===== config.mk =====
export PLATFORM = ihp-sg13g2
export DESIGN_NAME = fetch_controller
export DESIGN_NICKNAME = d
export VERILOG_FILES = /design/src/rtl/fetch_pkg.sv /design/src/rtl/fetch_skid_fifo.sv /design/src/rtl/fetch_controller.sv
export SDC_FILE = /design/constraint.sdc
export NUM_CORES = 1
export LEC_CHECK = 0
export ABC_CLOCK_PERIOD_IN_PS = 2240
export BUFFER_PORTS_ARGS = -buffer_cell sg13g2_buf_2
export CAP_MARGIN = 20
export CORE_MARGIN = 24
export CORE_UTILIZATION = 60
export CTS_BUF_LIST = sg13g2_buf_2 sg13g2_buf_4 sg13g2_buf_8
export CTS_CLUSTER_SIZE = 6
export DETAILED_ROUTE_END_ITERATION = 6
export PLACE_DENSITY = 0.86
export SETUP_SLACK_MARGIN = 0.1
export SYNTH_ARGS = -nofsm -noshare
export SYNTH_HDL_FRONTEND = slang
export SYNTH_SLANG_ARGS = --single-unit

===== constraint.sdc =====
create_clock -name clk -period 2.24 [get_ports clk]
set_input_delay 0.672 -clock clk [delete_from_list [all_inputs] [get_ports clk]]
set_output_delay 0.672 -clock clk [all_outputs]
set_load 0.01 [all_outputs]

===== src/rtl/fetch_pkg.sv =====
// Shared constants for the instruction fetch front end: FSM encodings,
// instruction size and skid buffer geometry.
package fetch_pkg;

  localparam logic [1:0] FS_RUN   = 2'd0;
  localparam logic [1:0] FS_HALT  = 2'd1;
  localparam logic [1:0] FS_FAULT = 2'd2;

  localparam int INSTR_BYTES = 4;
  localparam int FIFO_DEPTH  = 2;
  localparam int CNT_W       = $clog2(FIFO_DEPTH + 1);

  function automatic logic word_aligned(input logic [1:0] lsb);
    return lsb == 2'b00;
  endfunction

endpackage


===== src/rtl/fetch_skid_fifo.sv =====
// Small registered FIFO holding {pc, instr} pairs between the memory return
// path and decode. Flush wins over push and pop in the same cycle.
module fetch_skid_fifo
  import fetch_pkg::*;
#(
  parameter int WIDTH = 64
) (
  input  logic             clk,
  input  logic             reset,
  input  logic             push,
  input  logic             pop,
  input  logic             flush,
  input  logic [WIDTH-1:0] din,
  output logic [WIDTH-1:0] dout,
  output logic             full,
  output logic             empty,
  output logic [CNT_W-1:0] count
);

  localparam int PW = (FIFO_DEPTH > 1) ? $clog2(FIFO_DEPTH) : 1;
  localparam logic [PW-1:0]    PTR_LAST = PW'(FIFO_DEPTH - 1);
  localparam logic [CNT_W-1:0] CNT_FULL = CNT_W'(FIFO_DEPTH);

  logic [WIDTH-1:0] mem [FIFO_DEPTH];
  logic [PW-1:0]    wr_ptr, rd_ptr;
  logic [CNT_W-1:0] cnt;
  logic             do_push, do_pop;

  assign empty   = (cnt == '0);
  assign full    = (cnt == CNT_FULL);
  assign count   = cnt;
  assign dout    = mem[rd_ptr];
  assign do_pop  = pop && !empty;
  assign do_push = push && (!full || do_pop);

  always_ff @(posedge clk) begin
    if (reset) begin
      wr_ptr <= '0;
      rd_ptr <= '0;
      cnt    <= '0;
      for (int i = 0; i < FIFO_DEPTH; i++) mem[i] <= '0;
    end else if (flush) begin
      wr_ptr <= '0;
      rd_ptr <= '0;
      cnt    <= '0;
    end else begin
      if (do_push) begin
        mem[wr_ptr] <= din;
        wr_ptr      <= (wr_ptr == PTR_LAST) ? '0 : wr_ptr + 1'b1;
      end
      if (do_pop)
        rd_ptr <= (rd_ptr == PTR_LAST) ? '0 : rd_ptr + 1'b1;
      cnt <= cnt + CNT_W'(do_push) - CNT_W'(do_pop);
    end
  end

endmodule


===== src/rtl/fetch_controller.sv =====
// Instruction fetch sequencer: owns the PC, issues one read per cycle into a
// 1-cycle memory and hands {pc, instr} to decode through a 2-entry skid FIFO.
module fetch_controller
  import fetch_pkg::*;
#(
  parameter int                DWIDTH   = 32,
  parameter int                MEMDEPTH = 1024,
  parameter logic [DWIDTH-1:0] RESET_PC = '0
) (
  input  logic              clk,
  input  logic              reset,
  output logic              imem_enable,
  output logic [DWIDTH-1:0] imem_address,
  input  logic [DWIDTH-1:0] imem_instruction,
  input  logic              redirect_valid,
  input  logic [DWIDTH-1:0] redirect_pc,
  input  logic              halt,
  output logic              instr_valid,
  input  logic              instr_ready,
  output logic [DWIDTH-1:0] instr_out,
  output logic [DWIDTH-1:0] instr_pc,
  output logic              fault
);

  localparam logic [DWIDTH:0]   PC_LIMIT = (DWIDTH + 1)'(INSTR_BYTES * MEMDEPTH);
  localparam logic [DWIDTH-1:0] PC_STEP  = DWIDTH'(INSTR_BYTES);

  logic [DWIDTH-1:0] pc, pc_nxt, pend_pc;
  logic              pending;
  logic [1:0]        state, state_nxt;
  logic              fault_q;

  logic              issue, flush, raise_fault, pop, room;
  logic              fifo_full, fifo_empty;
  logic [CNT_W-1:0]  fifo_count;
  logic [CNT_W:0]    inflight;
  logic [2*DWIDTH-1:0] fifo_dout;

  assign pop      = instr_valid && instr_ready;
  // Entries that will occupy the FIFO after this edge if nothing new is issued.
  assign inflight = {1'b0, fifo_count} + (CNT_W + 1)'(pending) - (CNT_W + 1)'(pop);
  assign room     = inflight < (CNT_W + 1)'(FIFO_DEPTH);

  always_comb begin
    issue       = 1'b0;
    flush       = 1'b0;
    raise_fault = 1'b0;
    pc_nxt      = pc;
    state_nxt   = state;
    case (state)
      FS_RUN, FS_HALT: begin
        if (redirect_valid) begin
          flush = 1'b1;
          if (word_aligned(redirect_pc[1:0])) pc_nxt = redirect_pc;
          else                                raise_fault = 1'b1;
          state_nxt = halt ? FS_HALT : FS_RUN;
        end else if (state == FS_HALT) begin
          state_nxt = halt ? FS_HALT : FS_RUN;
        end else if (halt) begin
          state_nxt = FS_HALT;
        end else if ({1'b0, pc} >= PC_LIMIT) begin
          // Also catches the pc adder wrapping past the top of memory.
          raise_fault = 1'b1;
        end else if (room) begin
          issue  = 1'b1;
          pc_nxt = pc + PC_STEP;
        end
      end
      default: flush = 1'b1;
    endcase
    if (raise_fault) begin
      flush     = 1'b1;
      state_nxt = FS_FAULT;
    end
  end

  always_ff @(posedge clk) begin
    if (reset) begin
      pc      <= RESET_PC;
      pend_pc <= '0;
      pending <= 1'b0;
      state   <= FS_RUN;
      fault_q <= 1'b0;
    end else begin
      pc      <= pc_nxt;
      state   <= state_nxt;
      pending <= issue;
      if (issue) pend_pc <= pc;
      if (raise_fault) fault_q <= 1'b1;
    end
  end

  fetch_skid_fifo #(.WIDTH(2 * DWIDTH)) u_fifo (
    .clk   (clk),
    .reset (reset),
    .push  (pending && (!fifo_full || pop)),
    .pop   (pop),
    .flush (flush),
    .din   ({pend_pc, imem_instruction}),
    .dout  (fifo_dout),
    .full  (fifo_full),
    .empty (fifo_empty),
    .count (fifo_count)
  );

  assign imem_enable  = issue && !reset;
  assign imem_address = pc;
  assign instr_valid  = !fifo_empty;
  assign instr_pc     = fifo_dout[2*DWIDTH-1:DWIDTH];
  assign instr_out    = fifo_dout[DWIDTH-1:0];
  assign fault        = fault_q;

endmodule


# ---- Word level (Yosys, flattened, before mapping)
# Memories as Yosys holds them, arrays and structs flattened. A register that Yosys moved wholly into a read port is not among the register bits.
# Index checks and enable logic that the tools add are counted.
dict set report op_classes {
  mux 40
  n_addsub 7
  n_lt_le_gt_ge 2
  n_eq_ne 6
  n_reduce_logical 24
}
# operator count
set op_table {}
lappend op_table {{2-to-1 mux 32 bit} 6}
lappend op_table {{2-to-1 mux 64 bit} 1}
lappend op_table {{OR reduction 64 bit} 1}
lappend op_table {{adder 32 x 3 -> 32 bit (second input constant)} 1}
lappend op_table {{>= comparator 32 x 13 -> 1 bit (second input constant)} 1}
lappend op_table {{2-to-1 mux 1 bit} 28}
lappend op_table {{2-to-1 mux 2 bit} 5}
lappend op_table {{logical NOT 2 bit} 3}
lappend op_table {{inequality test 2 bit (second input constant)} 3}
lappend op_table {{AND reduction 6 bit} 1}
lappend op_table {{OR reduction 2 bit} 3}
lappend op_table {{logical AND 1 bit} 5}
lappend op_table {{AND reduction 2 bit} 2}
lappend op_table {{nonzero test 2 bit} 2}
lappend op_table {{nonzero test 4 bit} 1}
lappend op_table {{adder 2 x 1 -> 3 bit} 1}
lappend op_table {{logical NOT 1 bit} 3}
lappend op_table {{less-than comparator 3 x 2 -> 1 bit (second input constant)} 1}
lappend op_table {{nonzero test 3 bit} 1}
lappend op_table {{subtractor 3 x 1 -> 3 bit} 1}
lappend op_table {{adder 1 bit (second input constant)} 2}
lappend op_table {{adder 2 x 1 -> 2 bit} 1}
lappend op_table {{== test 2 x 1 -> 1 bit (second input constant)} 1}
lappend op_table {{== test 2 bit (second input constant)} 1}
lappend op_table {{3 further kinds} 4}
dict set report totals {
  in_bits 69
  memories 1
  word_cells 89
  ramBits 128
  reg_bits 72
}
# name depth width rd rd_ports_with_merged_regs write_ports line
set memory_table {}
lappend memory_table {u_fifo.mem 2 64 1 1 2 fetch_skid_fifo.sv:24} ;# logic [WIDTH-1:0] mem [FIFO_DEPTH];

# ---- Depth between registers and ports, before layout
# Gate-level depths: netlist of run 1.
dict set report depth {
  ltp_word 12
  ltp_mapped 9
  mapped_depth_nobuf 6
}

# ---- Hierarchy
# A second synthesis of run 1 with hierarchy kept.
dict set report unflattened {
  cells_unflattened 915
  area_unflattened_um2 18548.1
}
# module cells_each area_per_inst_um2 n_inst
set by_module_without_submodules {}
lappend by_module_without_submodules {fetch_skid_fifo 519 12122.0 1}
lappend by_module_without_submodules {fetch_controller 396 6426.1 1}

# ---- Worst setup path after synthesis of run 1
# OpenSTA, ideal clock, no wires.
dict set report synth_path {
  path_kind {in2out}
  from {in redirect_valid}
  to {out imem_enable}
  cell_stages 6
  required_ps 1568
  setup_slack_ps 191
  n_path_buf 3
  t_arrival_ps 1377
  cell_sequence {buf_8 -> nor4_1 -> o21ai_1 -> buf_2 -> buf_1 -> nor3_1}
}
dict set report synth_via {
  elab_chain_cells 3
}
# element line
set synth_lines {}
lappend synth_lines {{start, declared} fetch_controller.sv:15} ;# input logic redirect_valid,
lappend synth_lines {{2-to-1 mux 1 bit} fetch_controller.sv:52} ;# if (redirect_valid) begin
lappend synth_lines {{2-to-1 mux 1 bit} fetch_controller.sv:50} ;# case (state)
lappend synth_lines {{logical AND 1 bit} fetch_controller.sv:106} ;# assign imem_enable = issue && !reset;
lappend synth_lines {{end, declared} fetch_controller.sv:12} ;# output logic imem_enable,
# Every way passes these cells.

# ---- Worst setup path after layout of run 1
dict set report layout_path {
  from {reg pc[24] (netlist: imem_address[24])}
  to {out imem_enable}
}
dict set report layout_via {
  elab_chain_cells 7
}
# element line
set layout_lines {}
lappend layout_lines {{start, declared} fetch_controller.sv:28} ;# logic [DWIDTH-1:0] pc, pc_nxt, pend_pc;
lappend layout_lines {{start signal, assigned} fetch_controller.sv:85} ;# pc <= pc_nxt;
lappend layout_lines {{>= comparator 32 x 13 -> 1 bit} fetch_controller.sv:61} ;# end else if ({1'b0, pc} >= PC_LIMIT) begin
lappend layout_lines {{2-to-1 mux 1 bit} fetch_controller.sv:61}
lappend layout_lines {{2-to-1 mux 1 bit} fetch_controller.sv:59} ;# end else if (halt) begin
lappend layout_lines {{2-to-1 mux 1 bit} fetch_controller.sv:57} ;# end else if (state == FS_HALT) begin
lappend layout_lines {{2-to-1 mux 1 bit} fetch_controller.sv:52}
lappend layout_lines {{2-to-1 mux 1 bit} fetch_controller.sv:50}
lappend layout_lines {{logical AND 1 bit} fetch_controller.sv:106}
# Every way passes these cells.

==> results of run 1 <==
==> placed cells by master (no fill, tap or decap), drive strengths merged <==
cell type / count
xnor2: 2
nand2: 38
nand4: 8
nor4: 10
nand2b: 2
and3: 6
a21oi: 41
mux2: 194
tiehi: 201
or4: 2
nor2b: 130
inv: 21
and4: 3
o21ai: 35
a221oi: 12
dfrbpq: 201
or2: 9
a22oi: 16
or3: 2
buf: 308
xor2: 1
nor2: 33
nor3: 13
nand3: 8
a21o: 4
and2: 24
==> per-stage QoR <==
step	hold WS, ns	area [um2]
after global placement	0.276	21000
after floorplan	0.264	20100
after CTS	0.286	22200
after detailed placement	0.278	21000
after global routing	0.290	22200
final	0.283	22200
==> worst paths after layout <==
check / start / slack, ns / end
setup reg to reg: imem_address[24] / 0.48 / u_fifo.mem[0][0]
hold reg to reg: pend_pc[26] / 0.28 / pend_pc[26]
setup / recovery: imem_address[24] / 0.23 / imem_enable
hold / removal: pend_pc[26] / 0.28 / pend_pc[26]
==> layer usage <==
| layer | share of wire | up-vias | GRT usage |
|---|---|---|---|
| Metal1 | - | 3891 | - |
| Metal2 | 0.54 | 3236 | 0.226 |
| Metal3 | 0.44 | 125 | 0.140 |
| Metal4 | 0.019 | 0 | 0 |
| Metal5 | 0 | - | 0 |
==> state kept, by name, summed over array words and instances, names as in the netlist, 2 cells and up, named ones only <==
signal and cells:
pend_pc 32, state 2, u_fifo.mem 128, imem_address 32
u_fifo.count 2
==> cell type report <==
type	instances	area, um2	share of cell area
Clock buffer	50	1180	0.0532
Sequential cell	201	9850	0.444
Multi-Input combinational cell	593	7300	0.329
Tie cell	201	1460	0.0658
Timing Repair Buffer	258	2260	0.102
Inverter	21	114	0.00516
==> synth_stat cells, types with 3 or more instances <==
master	number	area (um2)
nor4_1	7	76.2
dfrbpq_1	201	9850
buf_16	14	635
nand4_1	8	87.1
and2_1	24	218
buf_1	28	203
a221oi_1	12	174
nor3_1	12	109
and3_1	6	76.2
nor2_1	32	232
mux2_2	8	160
buf_8	19	448
nand3_1	8	72.6
a21o_1	4	50.8
nand2_1	37	269
a22oi_1	16	174
and4_1	3	43.5
a21oi_1	41	372
nor2b_1	130	1180
buf_2	6	54.4
mux2_1	186	3370
inv_1	21	114
nor4_2	3	65.3
or2_1	8	72.6
buf_4	3	43.5
o21ai_1	35	318
==> power breakdown <==
group	internal (W)	switching (W)	total, W
Clock	0.00164	0.000981	0.00262
Sequential	0.00491	0.0000286	0.00494
Combinational	0.000117	0.000213	0.000330
==> worst max-delay path: stages (launching register included) <==
cell and delay [ns]:
dfrbpq_1 0.24, nor4_2 0.16, nand3_1 0.16, or2_2 0.18, nor3_1 0.18, buf_2 0.14
==> cells by family (layout without fill, tap and decap cells) <==
family / count (synthesis) / after routing
DFF: 201 / 201
other: 1 / 201
and+or+nand+nor: 288 / 288
AOI/OAI and AO/OA: 108 / 108
xor gates and xnor gates: 3 / 3
muxes: 194 / 194
buffers and inverters: 92 / 329
==> impl_metrics.py, run 1 <==
metrics = {
    "status": {
        "outcome": "complete, no violations",
    },
    "finish": {
        "drive_above_1_share": 0.188,
        "final_core_util": 0.724,
        "fillers": 1323,
        "area_growth_syn_to_layout_pct": 18.8,
        "final_cells": 1324,
        "antennaDiodeCount": 0,
        "nets": 1388,
    },
    "min_path": {
        "hold_path_class": "reg -> reg",
        "whs_path_depth": 1,
    },
    "sta": {
        "setup_tns_ns": 0,
        "post-route-min-period_ns": 2.01,
        "fin_skew_ns": 0.00893,
        "tightestPinTransition_ns": 0.405,
        "fmax_mhz": 498,
        "setup_ws_ns": 0.232,
        "grt_setup_unrepaired": "yes",
        "slew_viol_final": 0,
        "hold_viol": 0,
        "slew_headroom": 0.839,
        "finalCritPeriodShare": 0.897,
        "drv_fanout": 0,
        "setup_viol": 0,
    },
    "clock_tree": {
        "cts_resized": 0,
        "postCtsSetupBuffers": 0,
        "cts_buffers": 43,
        "root_buffer": "buf_8",
        "cts_max_path_buffers": 3,
        "clock_sinks": 201,
        "clk_pin_slew_worst_paths_ns": 0.03,
        "postCtsHoldBufs": 0,
        "clock_latency_ns": 0.28,
        "cts_tree": "done",
        "ctsHtreeMaxLevel": 3,
    },
    "drt": {
        "metal4_wirelength_um": 659,
        "vias": 7252,
        "initialDrtViolationCount": 364,
        "firstDrtPassIters": 5,
        "drc": 0,
        "avgViaCountPerCell": 5.48,
        "wl_um": 34200,
        "metal2_length_um": 18400,
        "post_drt_wl_per_cell_um": 25.8,
        "wl_metal3_um": 15100,
        "ant_nets": 0,
    },
    "synth": {
        "yosys.area_share.xor_xnor": 0.00233,
        "ys_ff_latch": 201,
        "synth_area_per_cell_um2": 21.0,
        "dominantRegCellSynth": "dfrbpq_1",
        "synth_cells": 887,
        "yosysWarnings": 1,
        "synth_compound_area_frac": 0.0583,
        "syn-cell-area_mm2": 0.0187,
        "synth_comb_area_leader": "multiplexers",
        "synth-simple-area-share": 0.141,
        "synth_cell_types": 37,
        "ys_seq_area_frac": 0.528,
        "synth_mux_area_frac": 0.189,
    },
    "worst_setup_path": {
        "critPathKind": "reg -> out",
        "start_kind": "flop",
        "critPathCaptureType": "output pin",
        "reg2regPathDepth": 8,
        "crit_arrival_ns": 1.34,
        "required_ns": 1.57,
        "crit_fanout": 6,
    },
    "global_route": {
        "antenna_found_initial": 0,
        "grt_max_degree": 9,
        "grt_overflow": 0,
        "grt_use_total": 0.0892,
        "grt_pass1_wl_um": 53100,
        "first_global_vias": 7745,
    },
    "floorplan": {
        "num_rows": 46,
        "fp.coreArea_mm2": 0.0306,
        "chipWidth_um": 224,
        "die_area_mm2": 0.0503,
        "start_util": 0.609,
        "die_h_um": 224,
        "ios": 168,
        "tapCellCount": 0,
    },
    "placed_design": {
        "port-buffer-count": 167,
        "gp_congestion": 0.566,
        "dp_cells": 1274,
        "pre_cts_ws_ns": 0.120,
        "hpwl_um": 26200,
    },
    "pwr": {
        "p_total_w": 0.00788,
        "vdd_drop_max_v": 0.00462,
        "leakage_nw": 674,
        "pwr_density_cell_mw_per_mm2": 356,
    },
    "flow_run": {
        "max_cap_violations": 0,
    },
}
(Power assumes the default switching activity.)
==> run 2: changes to the inputs <==
--- a/config.mk
+++ b/config.mk
@@ -17,4 +17,5 @@
 export SETUP_SLACK_MARGIN = 0.1
 export SYNTH_ARGS = -nofsm -noshare
 export SYNTH_HDL_FRONTEND = slang
+export SYNTH_HIERARCHICAL = 1
 export SYNTH_SLANG_ARGS = --single-unit
==> constraint.sdc (replaced) <==
create_clock -name clk -period 2.24 [get_ports clk]
set_input_delay 0 -clock clk [delete_from_list [all_inputs] [get_ports clk]]
set_output_delay 0 -clock clk [all_outputs]
set_load 0.01 [all_outputs]
==> run 2 against run 1 <==
Sequential power about the same. Via count grew 11%. Register-to-register slack worse by 0.25 ns. First-iteration DRC count increased by 43%. Maximum frequency decreased by 0.26%. Sequential share of layout area fell by 2.3 points. Non-clock buffer count up 60. Die area fell by 0.47%. Clock power hardly changed. Critical path type is now reg -> reg. Critical endpoint is now u_fifo/mem[0][27]. Largest power group unchanged.
==> impl_metrics.py, run 2 <==
metrics = {
    "finish": {
        "multi_input_area_mm2": 0.00765,
        "largest_register_ffs": 128,
        "nets": 1476,
        "final_core_util": 0.782,
        "antennaDiodeCount": 0,
        "drive_above_1_share": 0.172,
        "top_register": "u_fifo/mem",
        "fillers": 1133,
        "final_cell_mix": "dfrbpq_1, tiehi, mux2_1, buf_2, nor2b_1",
        "area_growth_syn_to_layout_pct": 26.0,
        "seq_area_mm2": 0.00985,
    },
    "clock_tree": {
        "ctsHtreeMaxLevel": 3,
        "cts_tree": "done",
        "cts_max_path_buffers": 3,
        "clock_latency_ns": 0.28,
        "root_buffer": "buf_8",
        "clock_sinks": 201,
        "cts_buffers": 43,
        "clk_pin_slew_worst_paths_ns": 0.03,
    },
    "sta": {
        "post-route-min-period_ns": 2.01,
        "setup_viol": 0,
        "setup_tns_ns": 0,
        "slew_viol_final": 0,
        "fin_skew_ns": 0.00624,
        "drv_fanout": 0,
        "grt_setup_unrepaired": "yes",
        "slew_headroom": 0.845,
        "hold_viol": 0,
        "tightestPinTransition_ns": 0.389,
        "hold_ws_ns": 0.0421,
        "finalCritPeriodShare": 0.899,
        "fmax_mhz": 497,
    },
    "synth": {
        "synth_cells": 915,
        "syn-cell-area_mm2": 0.0185,
        "ys_seq_area_frac": 0.531,
        "synth_area_per_cell_um2": 20.3,
        "yosysWarnings": 4,
        "dominantRegCellSynth": "dfrbpq_1",
        "synth_cell_types": 36,
        "ys_ff_latch": 201,
        "synth_top_area_cell": "dfrbpq_1",
        "synthTopCellsByArea": "dfrbpq_1, mux2_1, nor2b_1",
        "synth_most_common_cell": "dfrbpq_1",
        "netlist.area_leader.share": 0.531,
        "synth_commonest_cells": "dfrbpq_1, mux2_1, nor2b_1",
    },
    "placed_design": {
        "port-buffer-count": 167,
        "gp_congestion": 0.567,
        "hpwl_um": 27300,
    },
    "worst_setup_path": {
        "critPathCaptureType": "flop",
        "critPathKind": "reg -> reg",
        "crit_path_start": "imem_address[26]",
        "crit_fanout": 8,
        "start_kind": "flop",
        "crit_arrival_ns": 2.16,
        "required_ns": 2.39,
        "r2r_start": "imem_address[26]",
    },
    "global_route": {
        "grt_max_degree": 9,
        "grt_use_total": 0.101,
        "grt_pass1_wl_um": 60000,
        "antenna_found_initial": 0,
        "grt_overflow": 0,
        "first_global_vias": 8463,
    },
    "drt": {
        "initialDrtViolationCount": 520,
        "avgViaCountPerCell": 5.73,
        "drc": 0,
        "post_drt_wl_per_cell_um": 27.5,
        "firstDrtPassIters": 4,
        "vias": 8085,
        "wl_um": 38900,
        "ant_nets": 0,
    },
    "min_path": {
        "hold_start": "redirect_pc[2]",
        "hold_path_class": "in -> reg",
    },
    "floorplan": {
        "num_rows": 45,
        "ios": 168,
        "die_h_um": 224,
        "die_area_mm2": 0.0501,
        "start_util": 0.621,
        "fp.coreArea_mm2": 0.0299,
        "tapCellCount": 0,
        "chipWidth_um": 224,
    },
    "status": {
        "outcome": "complete, no violations",
    },
    "pwr": {
        "leakage_nw": 581,
        "vdd_drop_max_v": 0.00730,
        "pwr_density_cell_mw_per_mm2": 343,
    },
    "flow_run": {
        "max_cap_violations": 0,
    },
}
## run 2: cell count changes after synthesis, sizes merged, moves of 4 or more
cell,change
nand2b,+6
nor2,-15
nand4,+8
a21oi,-5
nand2,-5
and2,+9
or2,-4
inv,-7
nor2b,+7
o21ai,+8
nand3,+24
and3,+6
## run 2: power by group
group | internal [W] | switching (W) | total [W]
registers | 0.00491 | 0.0000307 | 0.00494
clock network | 0.00164 | 0.00100 | 0.00264
logic | 0.000178 | 0.000268 | 0.000446
total | 0.00672 | 0.00130 | 0.00802
## run 2: final timing paths
path / slack [ns] / to / cells past startpoint
max: 0.23 / u_fifo/mem[0][27] / 9
min: 0.04 / imem_address[2] / 4
max reg2reg: 0.23 / u_fifo/mem[0][27] / 9
min reg2reg: 0.28 / pend_pc[23] / 1
## run 2: cells by family (layout without fill, tap and decap cells)
group,Yosys count,after routing,share of synthesized area
compound gates,106,106,0.0569
xor+xnor,1,1,0.000783
buf+inv,84,382,0.0561
flops,201,201,0.531
mux,194,194,0.190
other cells,2,201,0.000783
simple gates,327,327,0.164
## run 2: worst max-delay path, cell delays in order, from the launching register on
cell and delay (ns):
dfrbpq_1 0.23, nor4_1 0.21, nand3_1 0.21, nor2_2 0.16, nor3_1 0.06, or3_1 0.17
or4_1 0.33, buf_4 0.16, buf_1 0.18, mux2_1 0.19
## run 2: cell type report
| type | instances | area share |
|---|---|---|
| tie | 201 | 0.0624 |
| timing repair buffer | 318 | 0.135 |
| multi-input combinational | 628 | 0.327 |
| clock buffer | 50 | 0.0505 |
| inverter | 14 | 0.00326 |
| sequential | 201 | 0.421 |
## run 2: repair_timing
action	in CTS	in global routing
endpoints found under the hold margin	85	0
hold buffers	53	0
endpoints found under the setup margin	0	61
gates resized for setup	0	7
setup buffers	0	1
## run 2: layer usage
| metal | vias up | part of all wire | track usage | wire length, um |
|---|---|---|---|---|
| Metal5 | - | 0 | 0 | 0 |
| Metal3 | 201 | 0.42 | 0.151 | 16500 |
| Metal1 | 4150 | - | - | - |
| Metal2 | 3734 | 0.55 | 0.264 | 21300 |
| Metal4 | 0 | 0.028 | 0.000862 | 1100 |
## run 2: metrics by stage
stage | cell area, um2 | setup WS [ns] | std cells | total power [W]
floorplan | 20000 | 0.435 | 1114 | 0.00521
global placement | 21300 | 0.253 | 1308 | 0.00534
detailed placement | 21300 | 0.194 | 1308 | 0.00535
CTS | 23300 | 0.182 | 1411 | 0.00799
global route | 23400 | 0.0748 | 1412 | 0.00822
finish | 23400 | 0.226 | 1412 | 0.00802
==> run 3: changes to the inputs <==
--- a/config.mk
+++ b/config.mk
@@ -8,7 +8,7 @@
 export ABC_CLOCK_PERIOD_IN_PS = 2240
 export BUFFER_PORTS_ARGS = -buffer_cell sg13g2_buf_2
 export CAP_MARGIN = 20
-export CORE_MARGIN = 24
+export CORE_MARGIN = 17
 export CORE_UTILIZATION = 60
 export CTS_BUF_LIST = sg13g2_buf_2 sg13g2_buf_4 sg13g2_buf_8
 export CTS_CLUSTER_SIZE = 6
==> run 3 against run 2 <==
Clock power about the same. Cell area decreased by 0.16%. Count of clock-buffer cells in the layout stayed put. Register-to-register slack improved by 0.04 ns. Maximum frequency up 2.1%. Via count shrank 2.7%. Non-clock buffer count fell by 1. Combinational power barely moved. Critical path type unchanged. Largest power group unchanged.
==> impl_metrics.py, run 3 (same netlist as run 2, synthesis figures left out) <==
metrics = {
    "sta": {
        "setup_viol": 0,
        "fin_skew_ns": 0.00966,
        "hold_viol": 0,
        "slew_viol_final": 0,
        "post-route-min-period_ns": 1.97,
        "finalCritPeriodShare": 0.880,
        "slew_headroom": 0.848,
        "setup_tns_ns": 0,
        "fmax_mhz": 507,
        "grt_setup_unrepaired": "yes",
        "tightestPinTransition_ns": 0.381,
        "drv_fanout": 0,
    },
    "worst_setup_path": {
        "start_kind": "flop",
        "crit_arrival_ns": 2.12,
        "required_ns": 2.39,
        "critPathKind": "reg -> reg",
        "crit_fanout": 8,
        "critPathCaptureType": "flop",
    },
    "floorplan": {
        "tapCellCount": 0,
        "chipWidth_um": 210,
        "die_h_um": 210,
        "num_rows": 46,
        "fp.coreArea_mm2": 0.0305,
        "die_area_mm2": 0.0440,
        "ios": 168,
        "start_util": 0.609,
    },
    "finish": {
        "final_cell_mix": "dfrbpq_1, tiehi, mux2_1, buf_2, nor2b_1",
        "top_register": "u_fifo/mem",
        "area_growth_syn_to_layout_pct": 25.8,
        "nets": 1475,
        "drive_above_1_share": 0.175,
        "final_core_util": 0.766,
        "largest_register_ffs": 128,
        "antennaDiodeCount": 0,
    },
    "status": {
        "outcome": "complete, no violations",
    },
    "clock_tree": {
        "cts_max_path_buffers": 3,
        "cts_tree": "done",
        "ctsHtreeMaxLevel": 3,
        "root_buffer": "buf_8",
        "clock_sinks": 201,
        "clk_pin_slew_worst_paths_ns": 0.03,
        "clock_latency_ns": 0.28,
        "cts_buffers": 43,
    },
    "pwr": {
        "vdd_drop_max_v": 0.00284,
        "leakage_nw": 618,
        "pwr_density_cell_mw_per_mm2": 343,
    },
    "global_route": {
        "grt_overflow": 0,
        "antenna_found_initial": 0,
        "grt_use_total": 0.106,
        "grt_pass1_wl_um": 56300,
        "first_global_vias": 8413,
        "grt_max_degree": 9,
    },
    "flow_run": {
        "max_cap_violations": 0,
    },
    "placed_design": {
        "hpwl_um": 26000,
        "port-buffer-count": 167,
        "gp_congestion": 0.566,
    },
    "drt": {
        "post_drt_wl_per_cell_um": 25.0,
        "wl_um": 35300,
        "initialDrtViolationCount": 414,
        "avgViaCountPerCell": 5.58,
        "drc": 0,
        "vias": 7868,
        "ant_nets": 0,
        "firstDrtPassIters": 5,
    },
    "min_path": {
        "hold_path_class": "in -> reg",
    },
}
[run 3: changes by cell type in the layout (fill, tap and decap cells not counted), sizes merged]
| cell | previous run | this run |
|---|---|---|
| buf | 315 | 314 |
[run 3: path summary, 6_finish.rpt]
kind | from | to | slack [ns] | depth (start not counted)
max | imem_address[19] | u_fifo/mem[1][12] | 0.27 | 12
min | redirect_pc[0] | state[0] | 0.04 | 4
max reg2reg | imem_address[19] | u_fifo/mem[1][12] | 0.27 | 12
min reg2reg | pend_pc[16] | pend_pc[16] | 0.28 | 1
[run 3: where the power goes]
group | internal [W] | total (W) | switching [W]
clock | 0.00164 | 0.00261 | 0.000976
sequential | 0.00491 | 0.00494 | 0.0000317
combinational | 0.000181 | 0.000444 | 0.000263
[run 3: area by class of cell]
| type | instances | area (um2) |
|---|---|---|
| fill | 1203 | 7130 |
| clock buffer | 50 | 1180 |
| inverter | 14 | 76.2 |
| timing repair buffer | 317 | 3120 |
| multi-input combinational | 628 | 7650 |
| sequential | 201 | 9850 |
| tie | 201 | 1460 |
[run 3: routing by layer]
| metal | GRT usage | vias to the layer above | routed length [um] |
|---|---|---|---|
| Metal1 | - | 4150 | - |
| Metal2 | 0.278 | 3549 | 19400 |
| Metal3 | 0.159 | 169 | 15000 |
| Metal4 | 0.00161 | 0 | 850 |
| Metal5 | 0 | - | 0 |
[run 3: repair_timing]
action	4_1_cts	5_1_grt
endpoints found under the hold margin	88	0
gates resized for setup	0	7
hold buffers	53	0
setup buffers	0	1
endpoints found under the setup margin	0	51
[run 3: stage by stage]
| step | setup slack (ns) | power (W) | area (um2) | std cells | hold slack, ns |
|---|---|---|---|---|---|
| 2_1_floorplan | 0.435 | 0.00521 | 20000 | 1114 | 0.106 |
| 3_3_place_gp | 0.225 | 0.00534 | 21300 | 1307 | 0.171 |
| 3_5_place_dp | 0.195 | 0.00535 | 21300 | 1307 | 0.173 |
| 4_1_cts | 0.165 | 0.00801 | 23300 | 1410 | 0.0116 |
| 5_1_grt | 0.0801 | 0.00822 | 23300 | 1411 | 0.0142 |
| 6_report | 0.269 | 0.00800 | 23300 | 1411 | 0.0377 |
[run 3: critical path, cell delays in order, from the launching register on]
cell,delay (ns)
dfrbpq_1,0.23
nor4_1,0.21
nand3_1,0.12
buf_4,0.10
nor2_2,0.06
nor3_1,0.04
or3_1,0.18
nor2_1,0.12
nand2_1,0.09
nor2_1,0.13
buf_2,0.18
buf_2,0.18
mux2_1,0.19
